[config.mk]
export PLATFORM = ihp-sg13g2
export DESIGN_NAME = piso_serializer
export DESIGN_NICKNAME = d
export VERILOG_FILES = /design/src/rtl/piso_pkg.sv /design/src/rtl/piso_serializer.sv
export SDC_FILE = /design/constraint.sdc
export NUM_CORES = 1
export LEC_CHECK = 0
export BUFFER_PORTS_ARGS = -buffer_cell sg13g2_buf_2
export CAP_MARGIN = 15
export CORE_AREA = 35 35 98 101
export CTS_CLUSTER_SIZE = 7
export DETAILED_ROUTE_END_ITERATION = 16
export DIE_AREA = 0 0 133 136
export PLACE_DENSITY = 0.55
export SYNTH_ARGS = -nofsm -noshare
export SYNTH_HDL_FRONTEND = slang
export SYNTH_SLANG_ARGS = --single-unit
[constraint.sdc]
create_clock -name clk -period 1.8 [get_ports clk]
set_clock_uncertainty 0.1 [all_clocks]
set_input_delay 0.18 -clock clk [delete_from_list [all_inputs] [get_ports clk]]
set_output_delay 0.18 -clock clk [all_outputs]
set_load 0.005 [all_outputs]
[src/rtl/piso_pkg.sv]
// ---------------------------------------------------------------------------
// piso_pkg
//   Shared definitions for the parallel-in / serial-out serializer.
//   - state_t        : serializer FSM states (IDLE, SHIFT)
//   - PISO_WIDTH_DEF : default parallel word width
// ---------------------------------------------------------------------------
package piso_pkg;

  typedef enum logic {
    IDLE  = 1'b0,  // no word shifting
    SHIFT = 1'b1   // shift register is presenting bits
  } state_t;

  localparam int PISO_WIDTH_DEF = 4;

endpackage

[src/rtl/piso_serializer.sv]
// ---------------------------------------------------------------------------
// piso_serializer
//   Converts parallel words into a bit stream. It has a one-word hold buffer,
//   so an upstream word can be accepted while the previous word is still
//   shifting. Consecutive words leave back to back with no idle cycle.
//
// Parameters
//   WIDTH     : parallel word width, 2..32
//   MSB_FIRST : 1 = bit WIDTH-1 is sent first, 0 = bit 0 is sent first
//
// Ports
//   clk          : clock; all state updates on its rising edge
//   reset        : synchronous, active-high reset
//   in_valid     : data_in holds a word to be serialized
//   in_ready     : a word is accepted this cycle (in_valid && in_ready)
//   data_in      : parallel word
//   shift_en     : downstream takes the current serial bit this cycle
//   serial_out   : current serial bit (0 when serial_valid is low)
//   serial_valid : serial_out is meaningful
//   frame_start  : first bit of a word is presented
//   frame_end    : last bit of a word is presented
//   busy         : a word is shifting or a word is held
// ---------------------------------------------------------------------------
module piso_serializer
  import piso_pkg::*;
#(
  parameter int unsigned WIDTH     = PISO_WIDTH_DEF,
  parameter bit          MSB_FIRST = 1'b1
) (
  input  logic             clk,
  input  logic             reset,
  input  logic             in_valid,
  output logic             in_ready,
  input  logic [WIDTH-1:0] data_in,
  input  logic             shift_en,
  output logic             serial_out,
  output logic             serial_valid,
  output logic             frame_start,
  output logic             frame_end,
  output logic             busy
);

  localparam int unsigned   CW       = $clog2(WIDTH);
  localparam logic [CW-1:0] CNT_LAST = CW'(WIDTH - 1);

  state_t           r_state,      w_state_nxt;
  logic [WIDTH-1:0] r_shift,      w_shift_nxt;
  logic [CW-1:0]    r_cnt,        w_cnt_nxt;
  logic [WIDTH-1:0] r_hold,       w_hold_nxt;
  logic             r_hold_valid, w_hold_valid_nxt;

  logic w_xfer;
  logic w_last;
  logic w_valid;
  logic w_wrap;

  // Move the register one position toward the serial output.
  function automatic logic [WIDTH-1:0] shift_once(input logic [WIDTH-1:0] v);
    return MSB_FIRST ? {v[WIDTH-2:0], 1'b0} : {1'b0, v[WIDTH-1:1]};
  endfunction

  assign in_ready = !reset && !r_hold_valid;
  assign w_xfer   = in_valid && in_ready;
  assign w_last   = (r_cnt == CNT_LAST);
  assign w_valid  = (r_state == SHIFT);
  // The last bit of the current word is consumed on this edge.
  assign w_wrap   = w_valid && shift_en && w_last;

  // NOTE: every signal driven here gets a default first, so no path can
  // leave a value unassigned and infer a latch.
  always_comb begin
    w_state_nxt      = r_state;
    w_shift_nxt      = r_shift;
    w_cnt_nxt        = r_cnt;
    w_hold_nxt       = r_hold;
    w_hold_valid_nxt = r_hold_valid;

    case (r_state)
      IDLE: begin
        if (w_xfer) begin
          w_shift_nxt = data_in;
          w_cnt_nxt   = '0;
          w_state_nxt = SHIFT;
        end
      end

      SHIFT: begin
        if (shift_en && !w_last) begin
          w_shift_nxt = shift_once(r_shift);
          w_cnt_nxt   = r_cnt + CW'(1);
        end else if (w_wrap) begin
          // Reload without a gap: the held word is older, so it goes first.
          w_cnt_nxt = '0;
          if (r_hold_valid) begin
            w_shift_nxt      = r_hold;
            w_hold_valid_nxt = 1'b0;
          end else if (w_xfer) begin
            w_shift_nxt = data_in;
          end else begin
            w_shift_nxt = '0;
            w_state_nxt = IDLE;
          end
        end

        // A word accepted mid-frame parks in the hold buffer. A transfer can
        // only happen when the hold buffer is empty, so nothing is overwritten.
        if (w_xfer && !w_wrap) begin
          w_hold_nxt       = data_in;
          w_hold_valid_nxt = 1'b1;
        end
      end

      default: w_state_nxt = IDLE;
    endcase
  end

  // NOTE: sequential state uses non-blocking assignments so every register
  // samples the pre-edge values. The data registers are cleared on reset
  // too: the shift register drives serial_out, and a stale hold word must
  // never come back after an aborted frame.
  always_ff @(posedge clk) begin
    if (reset) begin
      r_state      <= IDLE;
      r_shift      <= '0;
      r_cnt        <= '0;
      r_hold       <= '0;
      r_hold_valid <= 1'b0;
    end else begin
      r_state      <= w_state_nxt;
      r_shift      <= w_shift_nxt;
      r_cnt        <= w_cnt_nxt;
      r_hold       <= w_hold_nxt;
      r_hold_valid <= w_hold_valid_nxt;
    end
  end

  assign serial_valid = w_valid;
  assign serial_out   = w_valid && (MSB_FIRST ? r_shift[WIDTH-1] : r_shift[0]);
  assign frame_start  = w_valid && (r_cnt == '0);
  assign frame_end    = w_valid && w_last;
  assign busy         = w_valid || r_hold_valid;

endmodule

[ihp-sg13g2_excerpts/config.mk]
# From ihp-sg13g2/config.mk (excerpt)
# A value set with ?= is a default, which the design's own settings replace.
export DONT_USE_CELLS += \
sg13g2_lgcp_1 \
sg13g2_sighold \
sg13g2_slgcp_1 \
sg13g2_dfrbp_2
export IO_PLACER_V ?= Metal2
export IO_PLACER_H ?= Metal3
export CORE_MARGIN ?= 17.5
export PLACE_DENSITY ?= 0.65
export MIN_ROUTING_LAYER    ?= Metal2
export MAX_ROUTING_LAYER    ?= Metal5
[ihp-sg13g2_excerpts/tech.lef]
# From ihp-sg13g2/lef/sg13g2_tech.lef (excerpt)
LAYER Metal2
  TYPE ROUTING ;
  DIRECTION VERTICAL ;
  PITCH 0.48 ;
  WIDTH 0.20 ;
END Metal2
LAYER Metal3
  TYPE ROUTING ;
  DIRECTION HORIZONTAL ;
  PITCH 0.42 ;
  WIDTH 0.20 ;
END Metal3
LAYER Metal4
  TYPE ROUTING ;
  DIRECTION VERTICAL ;
  PITCH 0.48 ;
  WIDTH 0.20 ;
END Metal4
LAYER Metal5
  TYPE ROUTING ;
  DIRECTION HORIZONTAL ;
  PITCH 0.42 ;
  WIDTH 0.20 ;
END Metal5
# From ihp-sg13g2/lef/sg13g2_stdcell.lef (excerpt)
SITE CoreSite
  CLASS CORE ;
  SIZE 0.48 BY 3.78 ;
END CoreSite
[ihp-sg13g2_excerpts/setRC.tcl]
# From ihp-sg13g2/setRC.tcl (excerpt)
# Resistance in kohm and capacitance in pF, per um of wire. Final timing uses extracted values instead.
set_layer_rc -layer Metal2 -resistance 2.53519E-03 -capacitance 1.69121E-04
set_layer_rc -layer Metal3 -resistance 1.54329E-03 -capacitance 1.82832E-04
set_layer_rc -layer Metal4 -resistance 6.31424E-04 -capacitance 1.66454E-04
set_layer_rc -layer Metal5 -resistance 6.84051E-04 -capacitance 8.57431E-05
set_wire_rc -signal -resistance 2.07259E-03 -capacitance 1.73072E-04
set_wire_rc -clock -resistance 2.48603E-03 -capacitance 1.44812E-04
[ihp-sg13g2_excerpts/cells.lib]
/* An excerpt, not the whole library; the values are those that the flow read. Cells: for some kinds
   of gate, the type with the most total area after synthesis of run 1. Some cells of the worst
   setup path after layout of run 1 are included. Delay tables are given for some arcs of that path,
   cut to the rows and columns near its slews and loads. Everything else is left out. */
/* ihp-sg13g2/lib/sg13g2_stdcell_typ_1p20V_25C.lib */
library (sg13g2_stdcell_typ_1p20V_25C) {
  delay_model : table_lookup;
  capacitive_load_unit (1,pf);
  leakage_power_unit : "1pW";
  time_unit : "1ns";
  voltage_unit : "1V";
  input_threshold_pct_fall : 50;
  input_threshold_pct_rise : 50;
  nom_temperature : 25;
  nom_voltage : 1.2;
  output_threshold_pct_fall : 50;
  output_threshold_pct_rise : 50;
  slew_lower_threshold_pct_fall : 20;
  slew_lower_threshold_pct_rise : 20;
  slew_upper_threshold_pct_fall : 80;
  slew_upper_threshold_pct_rise : 80;
  operating_conditions (sg13g2_stdcell_typ_1p20V_25C) {
    process : 1;
    temperature : 25;
    voltage : 1.2;
  }
  lu_table_template (TIMING_DELAY_7x7ds1) {
    variable_1 : input_net_transition;
    variable_2 : total_output_net_capacitance;
  }
  cell (sg13g2_buf_1) {
    area : 7.2576;
    pin (X) {
      direction : "output";
      function : "A";
      timing () {
        related_pin : "A";
        timing_sense : positive_unate;
        timing_type : combinational;
        cell_rise (TIMING_DELAY_7x7ds1) {
          index_1 ("0.0186, 0.0966, 0.174, 0.3294");
          index_2 ("0.001, 0.0234, 0.039");
          values ( \
            "0.0497009, 0.115315, 0.158891", \
            "0.0829743, 0.149228, 0.192875", \
            "0.103788, 0.170779, 0.214343", \
            "0.132908, 0.202704, 0.246186" \
          );
        }
        cell_fall (TIMING_DELAY_7x7ds1) {
          index_1 ("0.0186, 0.0966, 0.174");
          index_2 ("0.0234, 0.039");
          values ( \
            "0.107891, 0.142774", \
            "0.142136, 0.177085", \
            "0.163464, 0.198522" \
          );
        }
      }
    }
    pin (A) {
      direction : "input";
      capacitance : 0.00226339;
    }
  }
  cell (sg13g2_buf_2) {
    area : 9.072;
    pin (X) {
      direction : "output";
      function : "A";
      timing () {
        related_pin : "A";
        timing_sense : positive_unate;
        timing_type : combinational;
        cell_rise (TIMING_DELAY_7x7ds1) {
          index_1 ("0.0186, 0.0966, 0.174");
          index_2 ("0.001, 0.0468");
          values ( \
            "0.0560683, 0.126202", \
            "0.0935084, 0.164723", \
            "0.117733, 0.190429" \
          );
        }
      }
    }
    pin (A) {
      direction : "input";
      capacitance : 0.00261926;
    }
  }
  cell (sg13g2_dfrbpq_1) {
    area : 48.9888;
    cell_leakage_power : 510.516;
    pin (Q) {
      direction : "output";
      function : "IQ";
      timing () {
        related_pin : "CLK";
        timing_sense : non_unate;
        timing_type : rising_edge;
        cell_rise (TIMING_DELAY_7x7ds1) {
          index_1 ("0.0186, 0.0966");
          index_2 ("0.001, 0.0234, 0.039");
          values ( \
            "0.156312, 0.221556, 0.264872", \
            "0.193883, 0.259702, 0.303134" \
          );
        }
      }
    }
    pin (CLK) {
      direction : "input";
      capacitance : 0.00276968;
    }
    pin (D) {
      direction : "input";
      capacitance : 0.00141962;
    }
    pin (RESET_B) {
      direction : "input";
      capacitance : 0.00508666;
    }
    ff (IQ,IQN) {
      clear : "RESET_B'";
      clocked_on : "CLK";
      next_state : "D";
    }
  }
  cell (sg13g2_inv_1) {
    area : 5.4432;
    pin (Y) {
      direction : "output";
      function : "!(A)";
      timing () {
        related_pin : "A";
        timing_sense : negative_unate;
        timing_type : combinational;
        cell_fall (TIMING_DELAY_7x7ds1) {
          index_1 ("0.0966, 0.174");
          index_2 ("0.001, 0.0234");
          values ( \
            "0.0396842, 0.11785", \
            "0.0504068, 0.151895" \
          );
        }
      }
    }
    pin (A) {
      direction : "input";
      capacitance : 0.00286745;
    }
  }
  cell (sg13g2_mux2_1) {
    area : 18.144;
    cell_leakage_power : 246.339;
    pin (X) {
      direction : "output";
      function : "(!S*A0)+(S*A1)";
    }
    pin (A0) {
      direction : "input";
      capacitance : 0.00278055;
    }
    pin (A1) {
      direction : "input";
      capacitance : 0.00288461;
    }
    pin (S) {
      direction : "input";
      capacitance : 0.00505031;
    }
  }
  cell (sg13g2_nor2_1) {
    area : 7.2576;
    cell_leakage_power : 82.9235;
    pin (Y) {
      direction : "output";
      function : "!(A+B)";
      timing () {
        related_pin : "A";
        timing_sense : negative_unate;
        timing_type : combinational;
        cell_rise (TIMING_DELAY_7x7ds1) {
          index_1 ("0.0966, 0.174");
          index_2 ("0.001, 0.0234");
          values ( \
            "0.0656106, 0.20404", \
            "0.078468, 0.231196" \
          );
        }
      }
    }
    pin (A) {
      direction : "input";
      capacitance : 0.00304068;
    }
    pin (B) {
      direction : "input";
      capacitance : 0.00291906;
    }
  }
}
## Word-level counts from Yosys, hierarchy flattened

Cells that the tools add are included.

- Add/subtract/negate cells: 1
- $mul: 0
- Divide/modulo/power cells: 0
- $lt $le $gt $ge: 0
- Equal/unequal tests: 4
- Shifts and indexed selects: 0
- Muxes and demuxes: 18
- Bitwise gates (word level): 1
- Reduce and logical (&&, ||, !) cells: 19

Operators by type and width:

| cell | number |
|---|---|
| 4-bit 2-to-1 mux | 5 |
| 1-bit logical AND | 9 |
| 4-bit one-hot mux with 2 select lines | 1 |
| 1-bit 2-to-1 mux | 7 |
| 2-bit 2-to-1 mux | 3 |
| 1-bit logical NOT | 4 |
| 2-bit one-hot mux with 2 select lines | 1 |
| 2-bit AND reduction | 2 |
| 3-bit by 1-bit inequality test with 1-bit output (second input constant) | 1 |
| 3-bit AND reduction | 1 |
| 2-bit by 1-bit adder with 2-bit output (second input constant) | 1 |
| 2-bit equality test (second input constant) | 1 |
| 2-bit logical NOT | 1 |
| 2-bit by 1-bit inequality test with 1-bit output (second input constant) | 1 |
| 2-bit inequality test (second input constant) | 1 |
| 1-bit one-hot mux with 2 select lines | 1 |
| 2-bit nonzero test | 1 |
| 1-bit logical OR | 1 |
| 1-bit inverter | 1 |

- Flip-flop bits (word level): 12
- Latch bits: 0
- RAM bits: 0
- Memory bits (read-only): 0
- Input bits: 8
- Output and inout port bits: 6
- Word-level logic and storage cells: 48
- Memories kept: 0

## Depth between registers and ports, before layout

Gate-level depths: netlist of run 1.

- Depth after elaboration: 8
- Mapped depth: 6
- Mapped depth without buffers: 5

## Worst setup path before layout of run 1

OpenSTA, ideal clock, no wires.

- Path kind: reg-to-reg
- From: register r_hold_valid
- To: register r_hold[0]
- Library setup time: 0.124 ns
- Data arrival time: 0.784 ns
- Required time: 1.576 ns
- Slack: 0.791 ns
- Cell stages (with the launch flop): 6
- Path buffers: 1
- Period minus slack after synthesis: 1.009 ns
- Cells stage by stage: dfrbpq_1 buf_16 nor2b_2 nand3_1 mux2_1 nor2b_1

- Cells in the longest elaborated chain, start to end: 5

RTL lines:

| element | RTL line | source |
|---|---|---|
| start, declared | piso_serializer.sv:50 | `logic r_hold_valid, w_hold_valid_nxt;` |
| start signal, assigned | piso_serializer.sv:133 | `r_hold_valid <= w_hold_valid_nxt;` |
| 1-bit logical NOT | piso_serializer.sv:62 | `assign in_ready = !reset && !r_hold_valid;` |
| 1-bit logical AND | piso_serializer.sv:62 |  |
| 1-bit logical AND | piso_serializer.sv:63 | `assign w_xfer = in_valid && in_ready;` |
| 1-bit logical AND | piso_serializer.sv:107 | `if (w_xfer && !w_wrap) begin` |
| 2-bit AND reduction (no source line) | - |  |
| end signal, assigned | piso_serializer.sv:132 | `r_hold <= w_hold_nxt;` |
| end, declared | piso_serializer.sv:49 | `logic [WIDTH-1:0] r_hold, w_hold_nxt;` |

No other way between the ends.
A chain may end at the register's enable or synchronous reset.

## Worst setup path in the final report of run 1

- From: register r_state, in the netlist serial_valid
- To: output port frame_end

- Cells in the longest elaborated chain, start to end: 1

RTL lines:

| element | RTL line | source |
|---|---|---|
| start, declared | piso_serializer.sv:46 | `state_t r_state, w_state_nxt;` |
| start signal, assigned | piso_serializer.sv:129 | `r_state <= w_state_nxt;` |
| 1-bit logical AND | piso_serializer.sv:140 | `assign frame_end = w_valid && w_last;` |
| end, declared | piso_serializer.sv:39 | `output logic frame_end,` |

No other way between the ends.

## The excerpt's cells in the synthesized netlist of run 1

Instances and area:

| cell type | number | area (um^2) |
|---|---|---|
| dfrbpq_1 | 12 | 587.9 |
| nor2_1 | 11 | 79.8 |
| mux2_1 | 4 | 72.6 |
| inv_1 | 6 | 32.7 |
| buf_2 | 1 | 9.1 |
| buf_1 | 1 | 7.3 |
| types not in the excerpt (22) | 51 | 567.9 |
| total | 86 | 1357.1 |

## Worst setup path after layout of run 1, arc by arc

Extracted parasitics: loads include the wires, and delays are computed at the effective capacitance, not at the whole load.

- Path kind: reg-to-output
- Clock arrival at the launching flip-flop: 0.1617 ns

Arcs:

| cell type | pins | edges | wire delay to the input (ns) | input slew (ns) | output load (pF) | arc delay (ns) | arrival at the output (ns) |
|---|---|---|---|---|---|---|---|
| dfrbpq_1 | CLK->Q | rise->rise | 0.0000 | 0.0626 | 0.0273 | 0.2536 | 0.4153 |
| buf_1 | A->X | rise->rise | 0.0004 | 0.1165 | 0.0290 | 0.1704 | 0.5862 |
| inv_1 | A->Y | rise->fall | 0.0002 | 0.1244 | 0.0102 | 0.0789 | 0.6652 |
| buf_1 | A->X | fall->fall | 0.0000 | 0.0562 | 0.0333 | 0.1462 | 0.8115 |
| nor2_1 | A->Y | fall->rise | 0.0004 | 0.1086 | 0.0040 | 0.0863 | 0.8982 |
| buf_2 | A->X | rise->rise | 0.0000 | 0.0682 | 0.0083 | 0.0912 | 0.9894 |

- Data arrival time: 0.9895 ns
- Required time: 1.5200 ns
- Slack: 0.5305 ns

==> results of run 1 <==
## worst reg2reg max path, stage delays in order (launching register included)
cell and delay, ns:
dfrbpq_1 0.24, buf_1 0.15, inv_1 0.08, buf_1 0.16, nand2_1 0.07, and2_1 0.14
a221oi_1 0.17
## worst min path at each step
| stage | slack (ns) | to | startpoint |
|---|---|---|---|
| 6_report | 0.09 | r_cnt[1]$_SDFFE_PP0P_ | reset |
| 5_1_grt | 0.09 | r_cnt[0]$_SDFFE_PP0P_ | reset |
| 4_1_cts | 0.09 | r_cnt[0]$_SDFFE_PP0P_ | reset |
| 3_5_place_dp | 0.19 | r_shift[2]$_SDFFE_PP0P_ | r_shift[2]$_SDFFE_PP0P_ |
| 3_3_place_gp | 0.20 | r_shift[2]$_SDFFE_PP0P_ | r_shift[2]$_SDFFE_PP0P_ |
| 2_1_floorplan | 0.14 | r_shift[0]$_SDFFE_PP0P_ | reset |
## state kept, by name, summed over array words and instances, names as in the netlist
name          cells
r_cnt             2
r_hold            4
r_hold_valid      1
r_shift           4
serial_valid      1
## power by group
group | total (mW) | internal [mW] | switching (mW)
Sequential | 0.387 | 0.379 | 0.00730
Clock | 0.0845 | 0.0334 | 0.0511
Combinational | 0.0742 | 0.0347 | 0.0395
## kinds of logic after synthesis
logic type / after synthesis
simple gates: 42
compound gates: 17
other cells: 1
buf+inv: 10
mux: 4
flops: 12
## area by class of cell
type                       count  area, µm²  share of cell area (%)
inverter                       6      32.66                   2.128
multi-input combinational     63      644.1                   41.96
clock buffer                   3      27.22                   1.773
tie                           12      87.09                   5.674
timing repair buffer          18      156.0                   10.17
sequential                    12      587.9                   38.30
## per-stage QoR
| step | utilization [%] | worst slack (ns) |
|---|---|---|
| detailed placement | 39.65 | 0.5621 |
| global placement | 39.65 | 0.5403 |
| finish | 40.36 | 0.5305 |
| global route | 40.36 | 0.4169 |
| CTS | 40.36 | 0.5019 |
| floorplan | - | 0.7915 |
## cells in the final DEF (no fill, tap or decap), drive strengths merged, types with 3 or more instances in the layout
cell type and n:
inv 6, nand2 4, buf 21, or2 4
nand2b 3, a221oi 4, nor2 12, nand3 8
a21oi 7, dfrbpq 12, a21o 3, nor2b 6
tiehi 12, mux2 4
## metal layers
layer,GRT usage (%),up-vias
Metal1,-,348
Metal2,4.691,284
Metal3,3.459,6
Metal4,0,0
Metal5,0,-
==> results.toml, run 1 <==
[layout]
drive_above_1_share_pct = 21.05
diodes = 0
area_delta_synth_final_pct = 13.10
fill_cells = 267
final_area_um2 = 1535
final_cells = 114
final_nets = 124

[grt]
grt_pass1_vias = 658
grt-ovfl-total = 0
antenna_found_initial = 0
grt_pass1_wl_mm = 3.981
grt_max_degree = 9
grt_util_all_layers_pct = 2.004

[critical_path]
cp-start-kind = "register"
endpoint_kind = "primary output"
slowest_delay_ns = 0.25
crit_path_start = "serial_valid$_SDFF_PP0_"
cp.depth = 5
r2r_start = "serial_valid$_SDFF_PP0_"
rrSetupSlack_ns = 0.56
timing.critical_path.cells = "buf_1 -> inv_1 -> buf_1 -> nor2_1 -> buf_2"
arrival_ns = 0.99
crit_slowest_cell = "dfrbpq_1"
worstSetupPathType = "reg -> out"
cp_common_cell = "buf_1"
crit_buf_inv = 4
reg2reg_to = "r_shift[1]$_SDFFE_PP0P_"
required_ns = 1.52
critPathCapture = "frame_end"
crit_fanout = 7
worst-r2r-cell-count = 6
critical_path.top_delay_family = "buffers and inverters"

[sta]
period_minus_slack_ns = 1.270
fmax_mhz = 787.7
drv_fanout = 0
whs_ns = 0.09310
worstMarginPinSlew_ns = 0.2530
finalSetupViolCount = 0
report.final.slew_viol_count = 0
slew_headroom_pct = 89.91
rsz0062_at_grt = "false"
hold_violations = 0
finalSetupTns_ns = 0
fin_crit_sh_pct = 70.53

[synthesis]
ys_seq_area_share_pct = 43.32
postSynthAreaPerCell_um2 = 15.78
synth-xor-area-share_pct = 0
synth-main-ff-cell = "dfrbpq_1"
synth-simple-area-share_pct = 27.81
ys_seq_elements = 12
synth.most_common_cell = "dfrbpq_1"
synthTopCellsByArea = "dfrbpq_1 43%, nor2_1 5.9%, mux2_1 5.3%, nand3_1 5.3%, a221oi_1 4.3%"
synth_cell_types = 28
yosys_warnings = 1
synth_top_cell_area_share_pct = 43.32
synth.top_cells.by_count = "12 x dfrbpq_1, 11 x nor2_1, 8 x nand3_1"
synth_comb_area_leader = "simple AND/OR/NAND/NOR gates"
yosysTopAreaCell = "dfrbpq_1"
synthMuxAreaShare_pct = 5.348
synthCells = 86
synth_area_um2 = 1357
synth-compound-area-share_pct = 14.30

[clocking]
cts_post_setup_buffers_inserted = 0
htree_levels = 1
root_buffer = "buf_2"
path_clk_slew_ns = 0.07
clk_latency_ns = 0.16
cts.sinks = 12
cts_resized = 0
numCtsBuffers = 3
cts_buffer_depth = 2
cts_tree = "done"
hold_buffers = 0

[min_path]
holdPathStages = 2
hold_class = "in -> reg"

[die]
std_cell_rows = 16
die_w_um = 133
die-height_um = 136
core_area_um2 = 3803
num_tap_cells = 0
start_util_pct = 35.69
pin_count = 14
dieArea_um2 = 18090

[route]
drt_wl_total_mm = 2.549
routed-wl-metal4_um = 34
vias_per_cell = 5.596
top_layer = "Metal4"
wl_metal2_mm = 1.221
post_drt_wl_per_cell_um = 22.36
drt_first_pass_iters = 4
dr_total_vias = 638
wl_metal3_mm = 1.294
ant_nets = 0
drc_errors = 0
drt_iter0_drc = 18

[placement]
numPortBuffers = 13
hpwl_mm = 2.075
dpl_cell_area_um2 = 1508
dp_cells = 111
gp_congestion = 0.4792

[outcome]
outcome = "finished, final reports clean"

[power_and_ir_drop]
report.power.total_mw = 0.5453
leakage_nw = 142.2
irDropWorstVdd_uv = 1874
p_per_area_nw_per_um2 = 355.3

[run]
cap_violations = 0
Power figures use the tool's default switching activity.
==> inputs of run 2 (changes only) <==
==> constraint.sdc (replaced) <==
create_clock -name clk -period 1.3 [get_ports clk]
set_clock_uncertainty 0.1 [all_clocks]
set_input_delay 0.13 -clock clk [delete_from_list [all_inputs] [get_ports clk]]
set_output_delay 0.13 -clock clk [all_outputs]
set_load 0.005 [all_outputs]
==> run 2 against run 1 <==
Compared with the run above: sequential cell count did not move; clock power rose by 50%; global-route usage rose by 0.055 points; core utilization rose by 0.43 points; non-clock buffer count rose by 2; worst setup slack got worse by 0.40 ns; critical path type unchanged; sequential power rose by 39%.
==> results.toml, run 2 (synthesized netlist as in run 1, its figures left out) <==
[critical_path]
required_ns = 1.07
cp-start-kind = "register"
worstSetupPathType = "reg -> out"
endpoint_kind = "primary output"
arrival_ns = 0.94
crit_fanout = 8

[clocking]
root_buffer = "buf_2"
clk_latency_ns = 0.17
htree_levels = 1
numCtsBuffers = 3
cts.sinks = 12
cts_buffer_depth = 2
hold_buffers = 0
cts_post_setup_buffers_inserted = 0
cts_resized = 0
path_clk_slew_ns = 0.07
cts_tree = "done"

[route]
vias_per_cell = 5.422
drt_iter0_drc = 16
ant_nets = 0
dr_total_vias = 629
post_drt_wl_per_cell_um = 23.34
drt_wl_total_mm = 2.708
drt_first_pass_iters = 4
drc_errors = 0

[min_path]
hold_class = "in -> reg"

[sta]
whs_ns = 0.05811
fmax_mhz = 854.4
hold_violations = 0
rsz0062_at_grt = "false"
slew_headroom_pct = 90.58
finalSetupViolCount = 0
period_minus_slack_ns = 1.170
fin_crit_sh_pct = 90.03
finalSetupTns_ns = 0
worstMarginPinSlew_ns = 0.2362
drv_fanout = 0
report.final.slew_viol_count = 0

[layout]
drive_above_1_share_pct = 21.55
largest_registers = "r_hold: 4 flops, r_shift: 4 flops, r_cnt: 2 flops"
final_cell_mix = "17 x buf_2, 12 x tiehi, 11 x nor2_1, 11 x dfrbpq_1, 8 x nand3_1"
diodes = 0
area_delta_synth_final_pct = 14.30
final_nets = 126
final_common_cell = "buf_2"

[die]
die-height_um = 136
core_area_um2 = 3803
dieArea_um2 = 18090
pin_count = 14
std_cell_rows = 16
start_util_pct = 35.69
num_tap_cells = 0
die_w_um = 133

[power_and_ir_drop]
clock_power_share_pct = 16.6
p_sw_share_pct = 19.13
p_sw_mw = 0.1467
irDropWorstVdd_uv = 4941
leakage_nw = 144.1
combPwrFrac_pct = 13.5
internal_power_mw = 0.6200
report.power.total_mw = 0.7668
p_per_area_nw_per_um2 = 494.3
p_seq_share_pct = 69.9

[run]
cap_violations = 0

[placement]
hpwl_mm = 2.227
numPortBuffers = 13
gp_congestion = 0.4763

[grt]
grt-ovfl-total = 0
grt_util_all_layers_pct = 2.059
antenna_found_initial = 0
grt_max_degree = 9
grt_pass1_vias = 638
grt_pass1_wl_mm = 4.053

[outcome]
outcome = "finished, final reports clean"
## run 2: critical path, stage by stage, from the launching register on
cell and delay (ns):
dfrbpq_2 0.24, buf_2 0.11, inv_1 0.09, buf_1 0.12
nor3_1 0.09, buf_2 0.10
## run 2: layout make-up
class	instances	area, µm²
timing repair buffer	20	170.6
multi-input combinational	63	644.1
sequential	12	589.7
tie	12	87.09
fill	254	2252
clock buffer	3	27.22
inverter	6	32.66
## run 2: per-stage QoR
step	util [%]	cell area (µm²)	cells	setup WS [ns]
6_report	40.79	1551	116	0.1296
4_1_cts	40.74	1550	116	0.08318
2_1_floorplan	-	1437	97	0.2915
5_1_grt	40.79	1551	116	0.06402
3_5_place_dp	40.03	1522	113	0.1762
3_3_place_gp	40.03	1522	113	0.1751
## run 2: metal layers
metal	up-vias	wire, µm	track usage [%]
Metal3	4	1268	3.400
Metal5	-	0	0
Metal4	0	13	0
Metal2	273	1426	5.020
Metal1	352	-	-
## run 2: final timing paths
path                                start                       to  slack (ns)  depth (start not counted)
setup / recovery  serial_valid$_SDFF_PP0_              frame_start        0.13                          5
hold / removal                   in_valid  serial_valid$_SDFF_PP0_        0.06                          3
setup reg to reg    r_cnt[0]$_SDFFE_PP0P_  r_shift[2]$_SDFFE_PP0P_        0.22                          5
hold reg to reg   r_shift[1]$_SDFFE_PP0P_  r_shift[1]$_SDFFE_PP0P_        0.23                          2
## run 2: power by group through the flow
| stage | registers, mW | logic (mW) | clock network, mW |
|---|---|---|---|
| detailed placement | 0.546 | 0.104 | 0 |
| floorplan | 0.542 | 0.0807 | 0 |
| global route | 0.537 | 0.115 | 0.140 |
| finish | 0.536 | 0.103 | 0.127 |
| global placement | 0.545 | 0.105 | 0 |
| CTS | 0.535 | 0.105 | 0.132 |
